==> src/rtl/two_mode_timer_counter.sv <==
// MM:SS BCD stopwatch / countdown timer with run, pause, done and load control.
// Each digit's +1/-1 comes from a four-bit carry-lookahead adder, then BCD wrap correction.
//
// state | meaning
// IDLE  | loaded or reset, waiting for start
// RUN   | prescaler counting, digits step once per CLK_DIV cycles
// PAUSE | digits and prescaler frozen until start
// DONE  | terminal value reached, digits held until load or rst

module two_mode_timer_counter #(
  parameter int CLK_DIV = 50000000
) (
  input  logic        clk,
  input  logic        rst,
  input  logic        mode,
  input  logic        start,
  input  logic        stop,
  input  logic        load,
  input  logic [15:0] load_val,
  output logic [15:0] digits,
  output logic        running,
  output logic        done,
  output logic        load_err
);

  localparam int PW = $clog2(CLK_DIV);
  localparam logic [PW-1:0] PS_MAX = PW'(CLK_DIV - 1);

  typedef enum logic [1:0] {IDLE, RUN, PAUSE, DONE} state_t;

  state_t        state_q, state_d;
  logic [PW-1:0] ps_q, ps_d;
  logic          dir_down_q, dir_down_d;
  logic [15:0]   digits_q, digits_d;
  logic          running_q, running_d;
  logic          done_q, done_d;
  logic          load_err_q, load_err_d;

  logic [3:0]  step_b;
  logic [3:0]  cur [4];
  logic [3:0]  sum [4];
  logic [3:0]  stepped [4];
  logic [3:0]  wrap;
  logic [3:0]  en;
  logic [15:0] step_val;
  logic [15:0] term_val;
  logic        load_legal;
  logic        start_at_term;

  assign step_b = dir_down_q ? 4'b1111 : 4'b0001;
  assign cur[0] = digits_q[3:0];
  assign cur[1] = digits_q[7:4];
  assign cur[2] = digits_q[11:8];
  assign cur[3] = digits_q[15:12];

  // Index 0 is sec_ones; sec_tens (index 1) is the only digit that tops out at 5.
  genvar i;
  generate
    for (i = 0; i < 4; i++) begin : g_digit
      localparam logic [3:0] DMAX = (i == 1) ? 4'd5 : 4'd9;
      FourBitCarryLookAheadAdder u_add (
        .a   (cur[i]),
        .b   (step_b),
        .cin (1'b0),
        .sum (sum[i])
      );
      assign wrap[i]    = dir_down_q ? (cur[i] == 4'd0) : (cur[i] == DMAX);
      assign stepped[i] = !en[i]  ? cur[i] :
                          wrap[i] ? (dir_down_q ? DMAX : 4'd0) : sum[i];
    end
  endgenerate

  assign en[0] = 1'b1;
  assign en[1] = wrap[0];
  assign en[2] = en[1] & wrap[1];
  assign en[3] = en[2] & wrap[2];

  assign step_val = {stepped[3], stepped[2], stepped[1], stepped[0]};
  assign term_val = dir_down_q ? 16'h0000 : 16'h9959;

  assign load_legal = (load_val[3:0] <= 4'd9) && (load_val[7:4] <= 4'd5) &&
                      (load_val[11:8] <= 4'd9) && (load_val[15:12] <= 4'd9);
  assign start_at_term = mode ? (digits_q == 16'h0000) : (digits_q == 16'h9959);

  // A held stop blocks start in every state, but only changes state in RUN.
  always_comb begin
    state_d    = state_q;
    ps_d       = ps_q;
    dir_down_d = dir_down_q;
    digits_d   = digits_q;
    done_d     = 1'b0;
    load_err_d = 1'b0;
    if (load) begin
      if (load_legal) begin
        digits_d = load_val;
        ps_d     = '0;
        state_d  = IDLE;
      end else begin
        load_err_d = 1'b1;
      end
    end else if (stop) begin
      if (state_q == RUN) state_d = PAUSE;
    end else if (start && (state_q == IDLE || state_q == PAUSE)) begin
      dir_down_d = mode;
      ps_d       = '0;
      if (start_at_term) begin
        state_d = DONE;
        done_d  = 1'b1;
      end else begin
        state_d = RUN;
      end
    end else if (state_q == RUN) begin
      if (ps_q == PS_MAX) begin
        ps_d     = '0;
        digits_d = step_val;
        if (step_val == term_val) begin
          state_d = DONE;
          done_d  = 1'b1;
        end
      end else begin
        ps_d = ps_q + PW'(1);
      end
    end
    running_d = (state_d == RUN);
  end

  always_ff @(posedge clk) begin
    if (rst) begin
      state_q    <= IDLE;
      ps_q       <= '0;
      dir_down_q <= 1'b0;
      digits_q   <= 16'h0000;
      running_q  <= 1'b0;
      done_q     <= 1'b0;
      load_err_q <= 1'b0;
    end else begin
      state_q    <= state_d;
      ps_q       <= ps_d;
      dir_down_q <= dir_down_d;
      digits_q   <= digits_d;
      running_q  <= running_d;
      done_q     <= done_d;
      load_err_q <= load_err_d;
    end
  end

  assign digits   = digits_q;
  assign running  = running_q;
  assign done     = done_q;
  assign load_err = load_err_q;

endmodule

module FourBitCarryLookAheadAdder (
  input  logic [3:0] a,
  input  logic [3:0] b,
  input  logic       cin,
  output logic [3:0] sum
);

  logic [3:0] g, p, c;

  assign g    = a & b;
  assign p    = a ^ b;
  assign c[0] = cin;
  assign c[1] = g[0] | (p[0] & cin);
  assign c[2] = g[1] | (p[1] & g[0]) | (p[1] & p[0] & cin);
  assign c[3] = g[2] | (p[2] & g[1]) | (p[2] & p[1] & g[0]) | (p[2] & p[1] & p[0] & cin);
  assign sum  = p ^ c;

endmodule

==> config.mk <==
export PLATFORM = asap7
export DESIGN_NAME = two_mode_timer_counter
export DESIGN_NICKNAME = d
export VERILOG_FILES = /design/src/rtl/two_mode_timer_counter.sv
export SDC_FILE = /design/constraint.sdc
export NUM_CORES = 1
export LEC_CHECK = 0
export BUFFER_PORTS_ARGS = -buffer_cell BUFx2_ASAP7_75t_R
export CORE_UTILIZATION = 50
export CORNER = TC
export DETAILED_ROUTE_END_ITERATION = 6
export HOLD_SLACK_MARGIN = 2.0
export PLACE_DENSITY_LB_ADDON = 0.15
export SETUP_SLACK_MARGIN = 30.0
export SLEW_MARGIN = 10
export SYNTH_ARGS = -nofsm -noshare
export SYNTH_HDL_FRONTEND = slang
export SYNTH_SLANG_ARGS = --single-unit
==> constraint.sdc <==
# times in ps, capacitances in fF
create_clock -name clk -period 410 [get_ports clk]
set_input_delay 41 -clock clk [delete_from_list [all_inputs] [get_ports clk]]
set_output_delay 41 -clock clk [all_outputs]
set_load 0.5 [all_outputs]
======== Word-level counts from Yosys, hierarchy flattened ========
Cells that the tools add are included.
storage, ports and cells
  register bits ........................... 48
  bits in read-only memories .............. 0
  input port bits ......................... 22
  output and inout bits ................... 19
  memories ................................ 0
  latch bits .............................. 0
  logic and storage cells ................. 131
  bits in writable memories ............... 0
operators by class
  multipliers ............................. 0
  $lt $le $gt $ge ......................... 4
  divide/modulo/power cells ............... 0
  reduce and logical (&&, ||, !) cells .... 19
  bitwise operators ....................... 44
  eq/ne operators ......................... 13
  shift operators ......................... 0
  muxes and demuxes ....................... 43
  $add $sub $neg .......................... 1
operator list
  operator                                                         count
  2-to-1 mux 26 bit                                                6
  2-to-1 mux 16 bit                                                7
  2-to-1 mux 4 bit                                                 9
  XOR 4 bit                                                        8
  adder 26 x 1 -> 26 bit (second input constant)                   1
  equality test 26 bit (second input constant)                     1
  bitwise AND 1 bit                                                18
  2-to-1 mux 2 bit                                                 9
  equality test 16 bit                                             1
  equality test 16 bit (second input constant)                     1
  zero test 16 bit                                                 1
  zero test 4 bit                                                  4
  bitwise AND 3 bit                                                4
  equality test 4 bit (second input constant)                      3
  less-or-equal comparator 4 bit (second input constant)           3
  OR 1 bit                                                         12
  2-to-1 mux 1 bit                                                 11
  AND reduction 3 bit                                              2
  AND reduction 5 bit                                              1
  equality test 2 x 1 -> 1 bit (second input constant)             2
  equality test 4 x 3 -> 1 bit (second input constant)             1
  less-or-equal comparator 4 x 3 -> 1 bit (second input constant)  1
  logical AND 1 bit                                                4
  != test 2 x 1 -> 1 bit (second input constant)                   2
  other kinds (10)                                                 12

======== Longest topological paths before layout ========
Gate-level depths: netlist (run 1).
  depth in word-level cells ............... 16
  mapped depth ............................ 11
  gate-level depth less buffers ........... 10

======== By module ========
From an unflattened synthesis (run 1), not the netlist that was laid out.
unflattened totals
  cells, all modules ...................... 432
  area, all modules ....................... 52.605 um^2
modules (own cells, without submodules)
  module                      instances  cells an instance  seq. area each (um^2)  area each (um^2)
  two_mode_timer_counter      1          384                13.997                 46.248
  FourBitCarryLookAheadAdder  4          12                 0.000                  1.589

======== Worst setup path after synthesis (run 1) ========
No wires, ideal clock.
  path kind ............................... register -> register
  start point ............................. register dir_down_q
  end point ............................... register state_q[1]
  setup slack ............................. -34.5 ps
  cell stages (with the launch flop) ...... 12
  library setup time ...................... 20.4 ps
  data arrival time ....................... 424.1 ps
  clock period less this slack ............ 444.5 ps
  path buffers ............................ 1
  data required time ...................... 389.6 ps
  cells stage by stage .................... DFFHQNx1 > INVx1 > BUFx2 > FAx1 > XNOR2x2 > XNOR2x2 > OR3x1 > AND5x1 > OA211x2 > AND5x1 > OA22x2 > AND3x1
on the way
  word-level cells in the longest chain between the ends .. 15
  elaborated cells between the ends (all ways) .. 64
  those cells by class .................... eq/ne (1); mux (21); bitwise (42)
RTL lines
  element                                         line      text
  from (decl)                                     33        logic dir_down_q, dir_down_d;
  from (signal assigned)                          139       dir_down_q <= dir_down_d;
  2-to-1 mux 4 bit                                50        assign step_b = dir_down_q ? 4'b1111 : 4'b0001;
  XOR 4 bit or bitwise AND 3 bit (tied branches)  164, 163
  bitwise AND 1 bit                               168       assign c[3] = g[2] | (p[2] & g[1]) | (p[2] & p[1] & g[0]) | (p[2] & p[1] & p[0] & cin);
  OR 1 bit or bitwise AND 1 bit (tied branches)   168
  OR 1 bit                                        168
  XOR 4 bit                                       169       assign sum = p ^ c;
  2-to-1 mux 4 bit                                69        wrap[i] ? (dir_down_q ? DMAX : 4'd0) : sum[i];
  2-to-1 mux 4 bit                                68        assign stepped[i] = !en[i] ? cur[i] :
  equality test 16 bit (*)                        116       if (step_val == term_val) begin
  2-to-1 mux 2 bit (*)                            116
  2-to-1 mux 2 bit (*)                            113       if (ps_q == PS_MAX) begin
  2-to-1 mux 2 bit (*)                            112       end else if (state_q == RUN) begin
  2-to-1 mux 2 bit (*)                            103       end else if (start && (state_q == IDLE || state_q == PAUSE)) begin
  2-to-1 mux 2 bit (*)                            101       end else if (stop) begin
  2-to-1 mux 2 bit (*)                            93        if (load) begin
  to (signal assigned)                            137       state_q <= state_d;
  to (decl)                                       31        state_t state_q, state_d;
Every way passes the cells marked *; elsewhere a longest branch is shown, timed or not.
A chain may end at the register's enable or synchronous reset.

======== Worst setup path in the final report (run 1) ========
Same ends and word-level chain as after synthesis.

==> results.md, run 1 <==
- CP Cell Sequence: BUFx6f -> OR3x2 -> AOI221x1 -> NAND3x1 -> BUFx3 -> NAND2x1 -> AND5x1 -> AO221x1 -> AND3x1
- Critical path launch point type: flip-flop
- Initial Util: 0.513
- Worst-Margin Slew: 102 ps
- Initial DRC Count: 108
- Largest fanout on the critical path: 24
- Largest area contributor in the netlist: DFFHQNx1
- Sequential power share: 0.475
- Most Crowded Layer GR: M2
- Vias in the first global route: 3862
- Crit-path leading delay family: simple AND/OR/NAND/NOR gates
- Main synth FF type: DFFHQNx1
- Detailed-route DRC error count: 0
- Clock Latency Late Sink: 58 ps
- P_int: 0.000219 W
- Logic pwr share: 0.237
- WL M3: 540 µm
- Clock Tree Root: BUFx2
- Largest cells by area after synthesis: DFFHQNx1, NAND2x1, OA211x2, OR3x1, AO21x1
- Die W: 12.2 µm
- Fmax: 2620 MHz
- Mapped cell area: 52.0 µm²
- Via count: 4383
- GRT Total Usage: 0.0928
- Power per cell area: 5140 mW/mm²
- Number of port buffers: 40
- DPL Wire Length: 895 µm
- ANT nets after route: 0
- Switch share: 0.288
- Power Total: 0.000308 W
- Critical Path RT: 455 ps
- Final nets: 517
- GRT M2 Usage: 0.240
- Final Cycle Share: 0.932
- Mapped Nets: 458
- Worst vdd ir: 2.85 mV
- M4 Track Usage GR: 0.0214
- Total routed wirelength: 1170 µm
- Worst path slowest cell: DFFHQNx2
- Final Hold Viols: 0
- Clk slew on worst S/H paths: 42 ps
- Clock Power Share: 0.288
- P_leak: 56.9 nW
- # fillers: 588
- Core Footprint: 101 µm²
- Max_cap viols: 0
- Clock skew: 6.43 ps
- Sw power: 0.0000886 W
- Register area share after synthesis: 0.269
- Area grow syn2layout: 15.0%
- Vias per inst: 7.74
- RSZ-0062 raised after global routing: true
- Top cell type's share of synthesized area: 0.269
- M2 wire length: 483 µm
- Commonest non-fill, non-tap cells in the layout: BUFx2, DFFHQNx1, INVx1
- Status: completed
- Final RePlAce weighted congestion: 0.593
- Clock Path Buffers: 2
- Total gr overflow: 0
- First-pass GRT wire length: 1840 µm
- Max Slew Vio Count: 0
- Post-synthesis area per instance: 0.120 µm²
- CP max stage delay: 77 ps
- # H-tree levels: 2
- Critical path class: reg -> reg
- Buf/Inv on CP: 2
- CP endpoint kind: flip-flop
- Synthesized flop and latch total: 48
- CTS Buf Count: 5
- Setup_tns: 0 ps
- CTS tree: done
- Number of clock sinks: 48
- Hold buffers post-CTS: 0
- Post-synthesis cell type count: 37
- Synth warn: 1
- Relative slew slack: 0.683
- Final setup fails: 0
- Largest net degree at the start of global routing: 34
- Std cell rows: 37
- Cells after Synth: 432
- Worst Path Arrival: 427 ps
- Share of layout cells above drive strength 1: 0.380
- Pre-Repair DR Iteration Count: 4
- Diodes inserted: 0
- Routed length per instance: 2.06 µm
- Ports: 41
- WL M4: 119 µm
- Die H: 12.2 µm
- Fin crit period: 382 ps
- Async set-or-reset flop fraction in the synthesized netlist: 0
- Die area: 149 µm²
- Hold Crit Class: in -> reg
- GRT M3 Usage: 0.178
-- routing by layer --
| layer | share of wire | vias up |
|---|---|---|
| M7 | 0 | - |
| M6 | 0 | 0 |
| M5 | 0.018 | 0 |
| M4 | 0.10 | 37 |
| M3 | 0.46 | 299 |
| M2 | 0.41 | 2358 |
| M1 | - | 1689 |
-- synth_stat cells, drive strengths merged, types with 2 or more instances --
cell    count
AO211       3
OR2        12
XNOR2       9
XOR2        5
INV        44
DFFHQN     48
OR5         5
BUF        21
OA22        2
AOI211     12
AO221       3
AND5       17
NAND2      35
NAND3       3
AND3       26
AND4       15
OA21       14
AO21       28
FA          4
NOR2       14
OR4         9
AOI22       2
AND2       22
OA211      26
AO32        3
AOI21       8
OR3        31
OAI21       6
-- worst reg2reg max path, stage delays in order (launching register included) --
cell and delay, ps:
DFFHQNx2 77, BUFx6f 35, OR3x2 54, AOI221x1 42
NAND3x1 25, BUFx3 25, NAND2x1 14, AND5x1 42
AO221x1 31, AND3x1 26
-- repair_timing --
item / 4_1_cts / 5_1_grt
setup buffers: 6 / 8
resized for setup: 4 / 6
pin swaps: 4 / 10
endpoints found under the setup margin: 5 / 19
-- registers in the layout, indices dropped and copies added, names as in the netlist --
signal	count
ps_q	26
done	1
running	1
digits	16
load_err	1
dir_down_q	1
state_q	2
-- cell families after synthesis --
kind of cell             Yosys count  synth area share
adder cells (fa/ha/maj)            4            0.0157
flip-flops                        48             0.269
XOR/XNOR                          14            0.0435
buffers and inverters             65            0.0687
AND/OR/NAND/NOR                  190             0.344
AO/OA/AOI/OAI                    111             0.259
-- area by class of cell --
class | count | area, µm² | area share
clock buffers | 8 | 0.991 | 0.0166
inverters | 44 | 2.01 | 0.0337
multi-input cells | 319 | 34.6 | 0.579
flip-flops and latches | 48 | 14.0 | 0.235
well taps | 74 | 2.16 | 0.0361
repair buffers | 73 | 5.98 | 0.100
-- path summary, 6_finish.rpt --
| kind | to | depth (start not counted) | start | slack [ps] |
|---|---|---|---|---|
| worst max-delay path | state_q[1] | 9 | dir_down_q | 28 |
| worst min-delay path | digits[4] | 4 | load_val[4] | 16 |
| worst max register to register | state_q[1] | 9 | dir_down_q | 28 |
| worst min register to register | ps_q[15] | 2 | ps_q[15] | 66 |
-- metrics by stage --
| stage | cell area [µm²] | hold WS [ps] | std cells | setup WS, ps | utilization |
|---|---|---|---|---|---|
| global placement | 57.3 | 66.6 | 544 | 23.7 | 0.565 |
| floorplan | 52.1 | 63.6 | 432 | 15.6 | - |
| global route | 59.8 | 15.1 | 566 | 20.9 | 0.590 |
| finish | 59.8 | 15.8 | 566 | 27.8 | 0.590 |
| detailed placement | 57.3 | 66.4 | 544 | 18.5 | 0.565 |
| CTS | 58.8 | 15.6 | 558 | 29.6 | 0.580 |
-- power by group through the flow --
stage / clock network (W) / logic [W] / registers [W]
3_3_place_gp: 0 / 0.0000697 / 0.000152
6_report: 0.0000887 / 0.0000728 / 0.000146
2_1_floorplan: 0 / 0.0000551 / 0.000152
4_1_cts: 0.0000893 / 0.0000709 / 0.000146
3_5_place_dp: 0 / 0.0000700 / 0.000152
5_1_grt: 0.0000933 / 0.0000760 / 0.000146
Note: power is estimated with default switching activity, not from simulation.
==> inputs of run 2 (changes only) <==
--- a/config.mk
+++ b/config.mk
@@ -5,6 +5,7 @@
 export SDC_FILE = /design/constraint.sdc
 export NUM_CORES = 1
 export LEC_CHECK = 0
+export ABC_AREA = 1
 export BUFFER_PORTS_ARGS = -buffer_cell BUFx2_ASAP7_75t_R
 export CORE_UTILIZATION = 50
 export CORNER = TC
==> run 2 against run 1 <==
- non-clock buffer count shrank 12
- routed wire length grew 11%
- core utilization shrank 2.2 points
- die area grew 15%
- final cell count grew 17%
- fmax grew 3.8%
- via count grew 6.3%
- highest routed layer unchanged
==> results.md, run 2 <==
- Number of clock sinks: 48
- Final Hold Viols: 0
- Number of port buffers: 40
- Die area: 171 µm²
- Area grow syn2layout: 10.2%
- P_leak: 61.1 nW
- Commonest non-fill, non-tap cells in the layout: NAND2x1, INVx1, NOR2x1
- Core Footprint: 119 µm²
- Status: completed
- Main synth FF type: DFFHQNx1
- Sw power: 0.000110 W
- Cells after Synth: 537
- Detailed-route DRC error count: 0
- GRT Total Usage: 0.0955
- Most common cell after layout, fill and taps aside: NAND2x1
- Clock Tree Root: BUFx4
- Clock Latency Late Sink: 61 ps
- Final setup fails: 0
- Total routed wirelength: 1300 µm
- Largest cells by area after synthesis: DFFHQNx1, NAND2x1, NOR2x1, OAI21x1, AOI21x1
- Register cell area after layout: 14.0 µm²
- Via count: 4661
- CP endpoint kind: flip-flop
- Clk slew on worst S/H paths: 29 ps
- Share of layout cells above drive strength 1: 0.296
- Worst Path Arrival: 416 ps
- Critical path launch point type: flip-flop
- CP Cell Sequence: NAND2x2 -> NOR2x2 -> NAND2x2 -> NAND2x2 -> NAND3x2 -> NOR2x2 -> OAI21x1 -> NOR2x1 -> AOI21x1 -> NOR2x1 -> AOI21x1 -> AOI21x1 -> NOR3x1
- Synth warn: 1
- Die W: 13.1 µm
- Max Slew Vio Count: 0
- Final RePlAce weighted congestion: 0.553
- Relative slew slack: 0.728
- Critical Path RT: 458 ps
- DPL Wire Length: 1010 µm
- Buf/Inv on CP: 0
- Final worst setup slack: 41.8 ps
- Worst vdd ir: 2.59 mV
- Post-synthesis area per instance: 0.114 µm²
- Critical path class: reg -> reg
- Largest area contributor in the netlist: DFFHQNx1
- Mapped Nets: 563
- Max_cap viols: 0
- Std cell rows: 40
- Sequential power share: 0.458
- Dpl cell area: 65.7 µm²
- Pre-Repair DR Iteration Count: 3
- DP Worst Slack: 12.7 ps
- Mapped cell area: 61.2 µm²
- Vias in the first global route: 4260
- Diodes inserted: 0
- WL M3: 594 µm
- Clock skew: 4.08 ps
- Fin crit period: 368 ps
- # H-tree levels: 2
- Ports: 41
- RSZ-0062 raised after global routing: false
- Largest fanout on the critical path: 8
- Vias per inst: 7.02
- Post-Place Cells: 648
- Final Cell Area: 67.5 µm²
- Max FFs per register: 26
- Post-synthesis cell type count: 35
- Fmax: 2720 MHz
- Clock Power Share: 0.244
- CTS Buf Count: 5
- CTS tree: done
- Area occupied by multi-input gates: 42.3 µm²
- Initial Util: 0.515
- Worst path slowest cell: DFFHQNx2
- Hold Crit Class: in -> reg
- Final nets: 609
- Power per cell area: 4770 mW/mm²
- Setup_tns: 0 ps
- Final Cycle Share: 0.898
- First-pass GRT wire length: 2070 µm
- Largest net degree at the start of global routing: 24
- ANT nets after route: 0
- Logic pwr share: 0.298
- Async set-or-reset flop fraction in the synthesized netlist: 0
- Top cell type's share of synthesized area: 0.229
- P_int: 0.000211 W
- CP max stage delay: 79 ps
- Top reg by flops: ps_q
- Clock Path Buffers: 2
- Worst-Margin Slew: 87.2 ps
- Count leader, synth: NAND2x1
- Commonest cells post-synth: NAND2x1, INVx1, NOR2x1, DFFHQNx1, AND3x1
- Routed length per instance: 1.95 µm
- Final Non-Filler Cells: 664
- Switch share: 0.343
- Initial DRC Count: 34
- Die H: 13.1 µm
- Total gr overflow: 0
- Crit-path leading delay family: simple AND/OR/NAND/NOR gates
- # fillers: 695
- WL M4: 116 µm
- M2 wire length: 566 µm
- Synthesized flop and latch total: 48
- Register area share after synthesis: 0.229
-- run 2: changes by cell type after synthesis, moves of 11 or more --
cell / before / now
INVx1: 42 / 64
OAI21x1: 6 / 31
OA211x2: 26 / 6
NOR2x1: 14 / 50
NOR3x1: 1 / 13
AND2x2: 22 / 33
AOI21x1: 8 / 30
OR3x1: 31 / 13
NAND2x1: 35 / 67
AND5x1: 17 / 4
-- run 2: area by class of cell --
| type | instances | area share |
|---|---|---|
| clock buffers | 6 | 0.00929 |
| well taps | 80 | 0.0346 |
| repair buffers | 61 | 0.0730 |
| flip-flops and latches | 48 | 0.208 |
| inverters | 69 | 0.0464 |
| clock inverters | 2 | 0.00259 |
| multi-input cells | 398 | 0.626 |
-- run 2: metal layers --
layer | track usage | vias up | part of all wire
M2 | 0.243 | 2553 | 0.44
M1 | - | 1838 | -
M6 | 0 | 0 | 0
M3 | 0.178 | 244 | 0.46
M4 | 0.0252 | 26 | 0.089
M7 | 0 | - | 0
M5 | 0.0199 | 0 | 0.016
-- run 2: worst paths after layout --
check / cells after the start / slack (ps) / start / to
setup / recovery: 13 / 42 / digits[3] / running
hold / removal: 3 / 7 / load_val[12] / digits[12]
setup reg to reg: 13 / 42 / digits[3] / running
hold reg to reg: 1 / 60 / ps_q[6] / ps_q[6]
-- run 2: cell families after synthesis --
group	count (synthesis)	share of synthesized area
DFF	48	0.229
AOI/OAI and AO/OA	123	0.220
adders and majority gates	4	0.0133
buffers and inverters	91	0.0822
and+or+nand+nor	255	0.414
xor gates and xnor gates	16	0.0422
-- run 2: repair_timing --
item	4_1_cts	5_1_grt
resized for setup	2	5
setup buffers	4	4
hold buffers	0	0
pin swaps	0	3
setup endpoints to repair	3	3
-- run 2: power groups by stage --
stage / Combinational [W] / Clock, W / Sequential (W)
6_report: 0.0000958 / 0.0000785 / 0.000147
5_1_grt: 0.000100 / 0.0000843 / 0.000148
4_1_cts: 0.0000943 / 0.0000803 / 0.000147
3_5_place_dp: 0.0000922 / 0 / 0.000154
3_3_place_gp: 0.0000918 / 0 / 0.000154
2_1_floorplan: 0.0000780 / 0 / 0.000152
-- run 2: stage by stage --
step	power [W]	utilization	hold slack, ps
final	0.000322	0.567	7.08
after global routing	0.000332	0.567	5.17
after detailed placement	0.000246	0.553	61.3
after CTS	0.000322	0.563	5.80
after floorplan	0.000230	-	50.2
after global placement	0.000246	0.553	60.7
-- run 2: worst register-to-register path: stages, from the launching register on --
cell and delay (ps):
DFFHQNx2 79, NAND2x2 25, NOR2x2 19, NAND2x2 24, NAND2x2 30, NAND3x2 42, NOR2x2 23, OAI21x1 19
NOR2x1 17, AOI21x1 20, NOR2x1 16, AOI21x1 16, AOI21x1 14, NOR3x1 14
==> inputs of run 3 (changes only) <==
--- a/config.mk
+++ b/config.mk
@@ -16,4 +16,6 @@
 export SLEW_MARGIN = 10
 export SYNTH_ARGS = -nofsm -noshare
 export SYNTH_HDL_FRONTEND = slang
+export SYNTH_HIERARCHICAL = 1
+export SYNTH_MINIMUM_KEEP_SIZE = 0
 export SYNTH_SLANG_ARGS = --single-unit
==> run 3 against run 2 <==
- register-to-register slack gained 4 ps
- design area grew 0.28%
- setup slack improved by 4.1 ps
- global-route usage decreased by 0.85 points
- sequential share of layout area fell by 0.10 points
- core utilization is 1.0 points higher
- critical path type unchanged
- largest power group unchanged
- highest routed layer unchanged
==> results.md, run 3 <==
- Status: completed
- Core Footprint: 117 µm²
- RSZ-0062 raised after global routing: false
- CP endpoint kind: flip-flop
- Vias per inst: 6.41
- Via count: 4402
- Top cell type's share of synthesized area: 0.235
- Pre-Repair DR Iteration Count: 2
- Final Hold Viols: 0
- Post-synthesis area per instance: 0.112 µm²
- Clock Power Share: 0.285
- Switch share: 0.338
- Commonest non-fill, non-tap cells in the layout: INVx1, NAND2x1, NOR2x1
- Critical path class: reg -> reg
- WL M3: 610 µm
- R2r setup slk: 46 ps
- Max layer used: M5
- Post-layout util: 0.577
- # H-tree levels: 2
- Worst-Margin Slew: 141 ps
- Initial DRC Count: 50
- Worst Path Arrival: 417 ps
- Clk slew on worst S/H paths: 32 ps
- Number of port buffers: 40
- Final setup fails: 0
- Fmax: 2750 MHz
- Commonest cells post-synth: INVx1, NAND2x1, NOR2x1, DFFHQNx1, AO21x1
- M2 wire length: 434 µm
- ANT nets after route: 0
- Final RePlAce weighted congestion: 0.546
- Die W: 12.9 µm
- Initial Util: 0.507
- Sequential power share: 0.407
- Largest net degree at the start of global routing: 38
- Mapped cell area: 59.4 µm²
- Reg-to-Reg Start: dir_down_q
- CTS tree: done
- # fillers: 685
- Critical path launch point type: flip-flop
- P_int: 0.000239 W
- Clock Path Buffers: 2
- Register area share after synthesis: 0.235
- Setup_tns: 0 ps
- Largest fanout on the critical path: 37
- CTS Buf Count: 5
- Worst vdd ir: 3.51 mV
- Hold EP: digits[8]
- Hold Crit Class: in -> reg
- Synth warn: 36
- Max Slew Vio Count: 0
- Clock Latency Late Sink: 61 ps
- Routed length per instance: 1.67 µm
- Most common cell after layout, fill and taps aside: INVx1
- Worst r2r dst: done
- Critical Path RT: 463 ps
- Largest area contributor in the netlist: DFFHQNx1
- Total routed wirelength: 1150 µm
- Register cell area after layout: 14.0 µm²
- Max_cap viols: 0
- Power per cell area: 5340 mW/mm²
- Logic pwr share: 0.307
- First-pass GRT wire length: 1880 µm
- Top reg by flops: ps_q
- DPL Wire Length: 909 µm
- Main synth FF type: DFFHQNx1
- GRT Total Usage: 0.0870
- Clock skew: 4.64 ps
- Detailed-route DRC error count: 0
- Vias in the first global route: 4272
- Synthesized flop and latch total: 48
- P_leak: 59.4 nW
- Clock Tree Root: BUFx4
- Diodes inserted: 0
- Final Cycle Share: 0.888
- Share of layout cells above drive strength 1: 0.262
- Post-synthesis cell type count: 36
- Std cell rows: 40
- Area occupied by multi-input gates: 40.5 µm²
- Largest cells by area after synthesis: DFFHQNx1, NAND2x1, NOR2x1, OAI21x1, AO21x1
- Sw power: 0.000122 W
- Hold_sp: load_val[8]
- Ports: 41
- Die H: 12.9 µm
- Final nets: 636
- Fin crit period: 364 ps
- Area grow syn2layout: 13.9%
- Total gr overflow: 0
- Number of clock sinks: 48
- Async set-or-reset flop fraction in the synthesized netlist: 0
- Count leader, synth: INVx1
- WL M4: 75 µm
- Dpl cell area: 65.4 µm²
- Relative slew slack: 0.560
- Max FFs per register: 26
- Cells after Synth: 531
- Final Cell Area: 67.7 µm²
- Hold Path Depth: 4
- R2R cell count: 15
- Die area: 166 µm²
-- run 3: worst max-delay path, cell delays in order, from the launching register on --
cell and delay, ps:
DFFHQNx1 58, BUFx10 31, INVx13 17, INVx1 20, FAx1 28, XOR2x2 33, NOR2x1 11, INVx1 11
AOI21x1 14, INVx1 17, NOR3x1 21, INVx1 13, OAI21x1 15, NAND2x1 11, OAI21x1 16, AND3x2 29
-- run 3: timing repair --
item                       CTS  global route
resized for setup            0             7
setup endpoints to repair    1             3
pin swaps                    1             5
hold buffers                 1             0
hold endpoints to repair     2             0
setup buffers                0             9
cloned                       0             1
-- run 3: power by group through the flow --
stage	registers [W]	logic, W	clock network [W]
2_1_floorplan	0.000153	0.0000909	0
3_3_place_gp	0.000153	0.000107	0
3_5_place_dp	0.000153	0.000108	0
4_1_cts	0.000147	0.000109	0.000104
5_1_grt	0.000147	0.000117	0.000108
6_report	0.000147	0.000111	0.000103
-- run 3: per-layer routing --
layer | up-vias | global-route usage
M1 | 1825 | -
M2 | 2382 | 0.182
M3 | 168 | 0.194
M4 | 27 | 0.0221
M5 | 0 | 0.0224
M6 | 0 | 0
M7 | - | 0
-- run 3: cell families after synthesis --
group	Yosys count	share of synthesized area
xor gates and xnor gates	16	0.0442
DFF	48	0.235
adders and majority gates	8	0.0275
AOI/OAI and AO/OA	137	0.250
other	2	0.00147
and+or+nand+nor	222	0.356
buffers and inverters	98	0.0858
-- run 3: worst max path at each step --
stage	from	end	cells after the start
3_5_place_dp	dir_down_q	done	12
6_report	dir_down_q	done	15
2_1_floorplan	digits[12]	running	13
5_1_grt	digits[12]	running	13
3_3_place_gp	dir_down_q	done	12
4_1_cts	dir_down_q	done	12
-- run 3: cell type report --
type / instances / area share
sequential: 48 / 0.207
clock inverter: 2 / 0.00280
clock buffer: 6 / 0.0140
timing repair buffer: 61 / 0.0717
tap: 80 / 0.0345
inverter: 86 / 0.0592
tie: 20 / 0.0129
multi-input combinational: 384 / 0.598
-- run 3: through the flow --
stage / total power [W] / setup WS, ps / hold slack (ps) / cells
6_report: 0.000361 / 45.9 / 10.6 / 687
5_1_grt: 0.000372 / 30.3 / 9.64 / 687
4_1_cts: 0.000360 / 31.2 / 9.42 / 677
3_5_place_dp: 0.000261 / 28.7 / 58.9 / 668
3_3_place_gp: 0.000261 / 32.8 / 57.7 / 668
2_1_floorplan: 0.000244 / 39.5 / 35.7 / 549
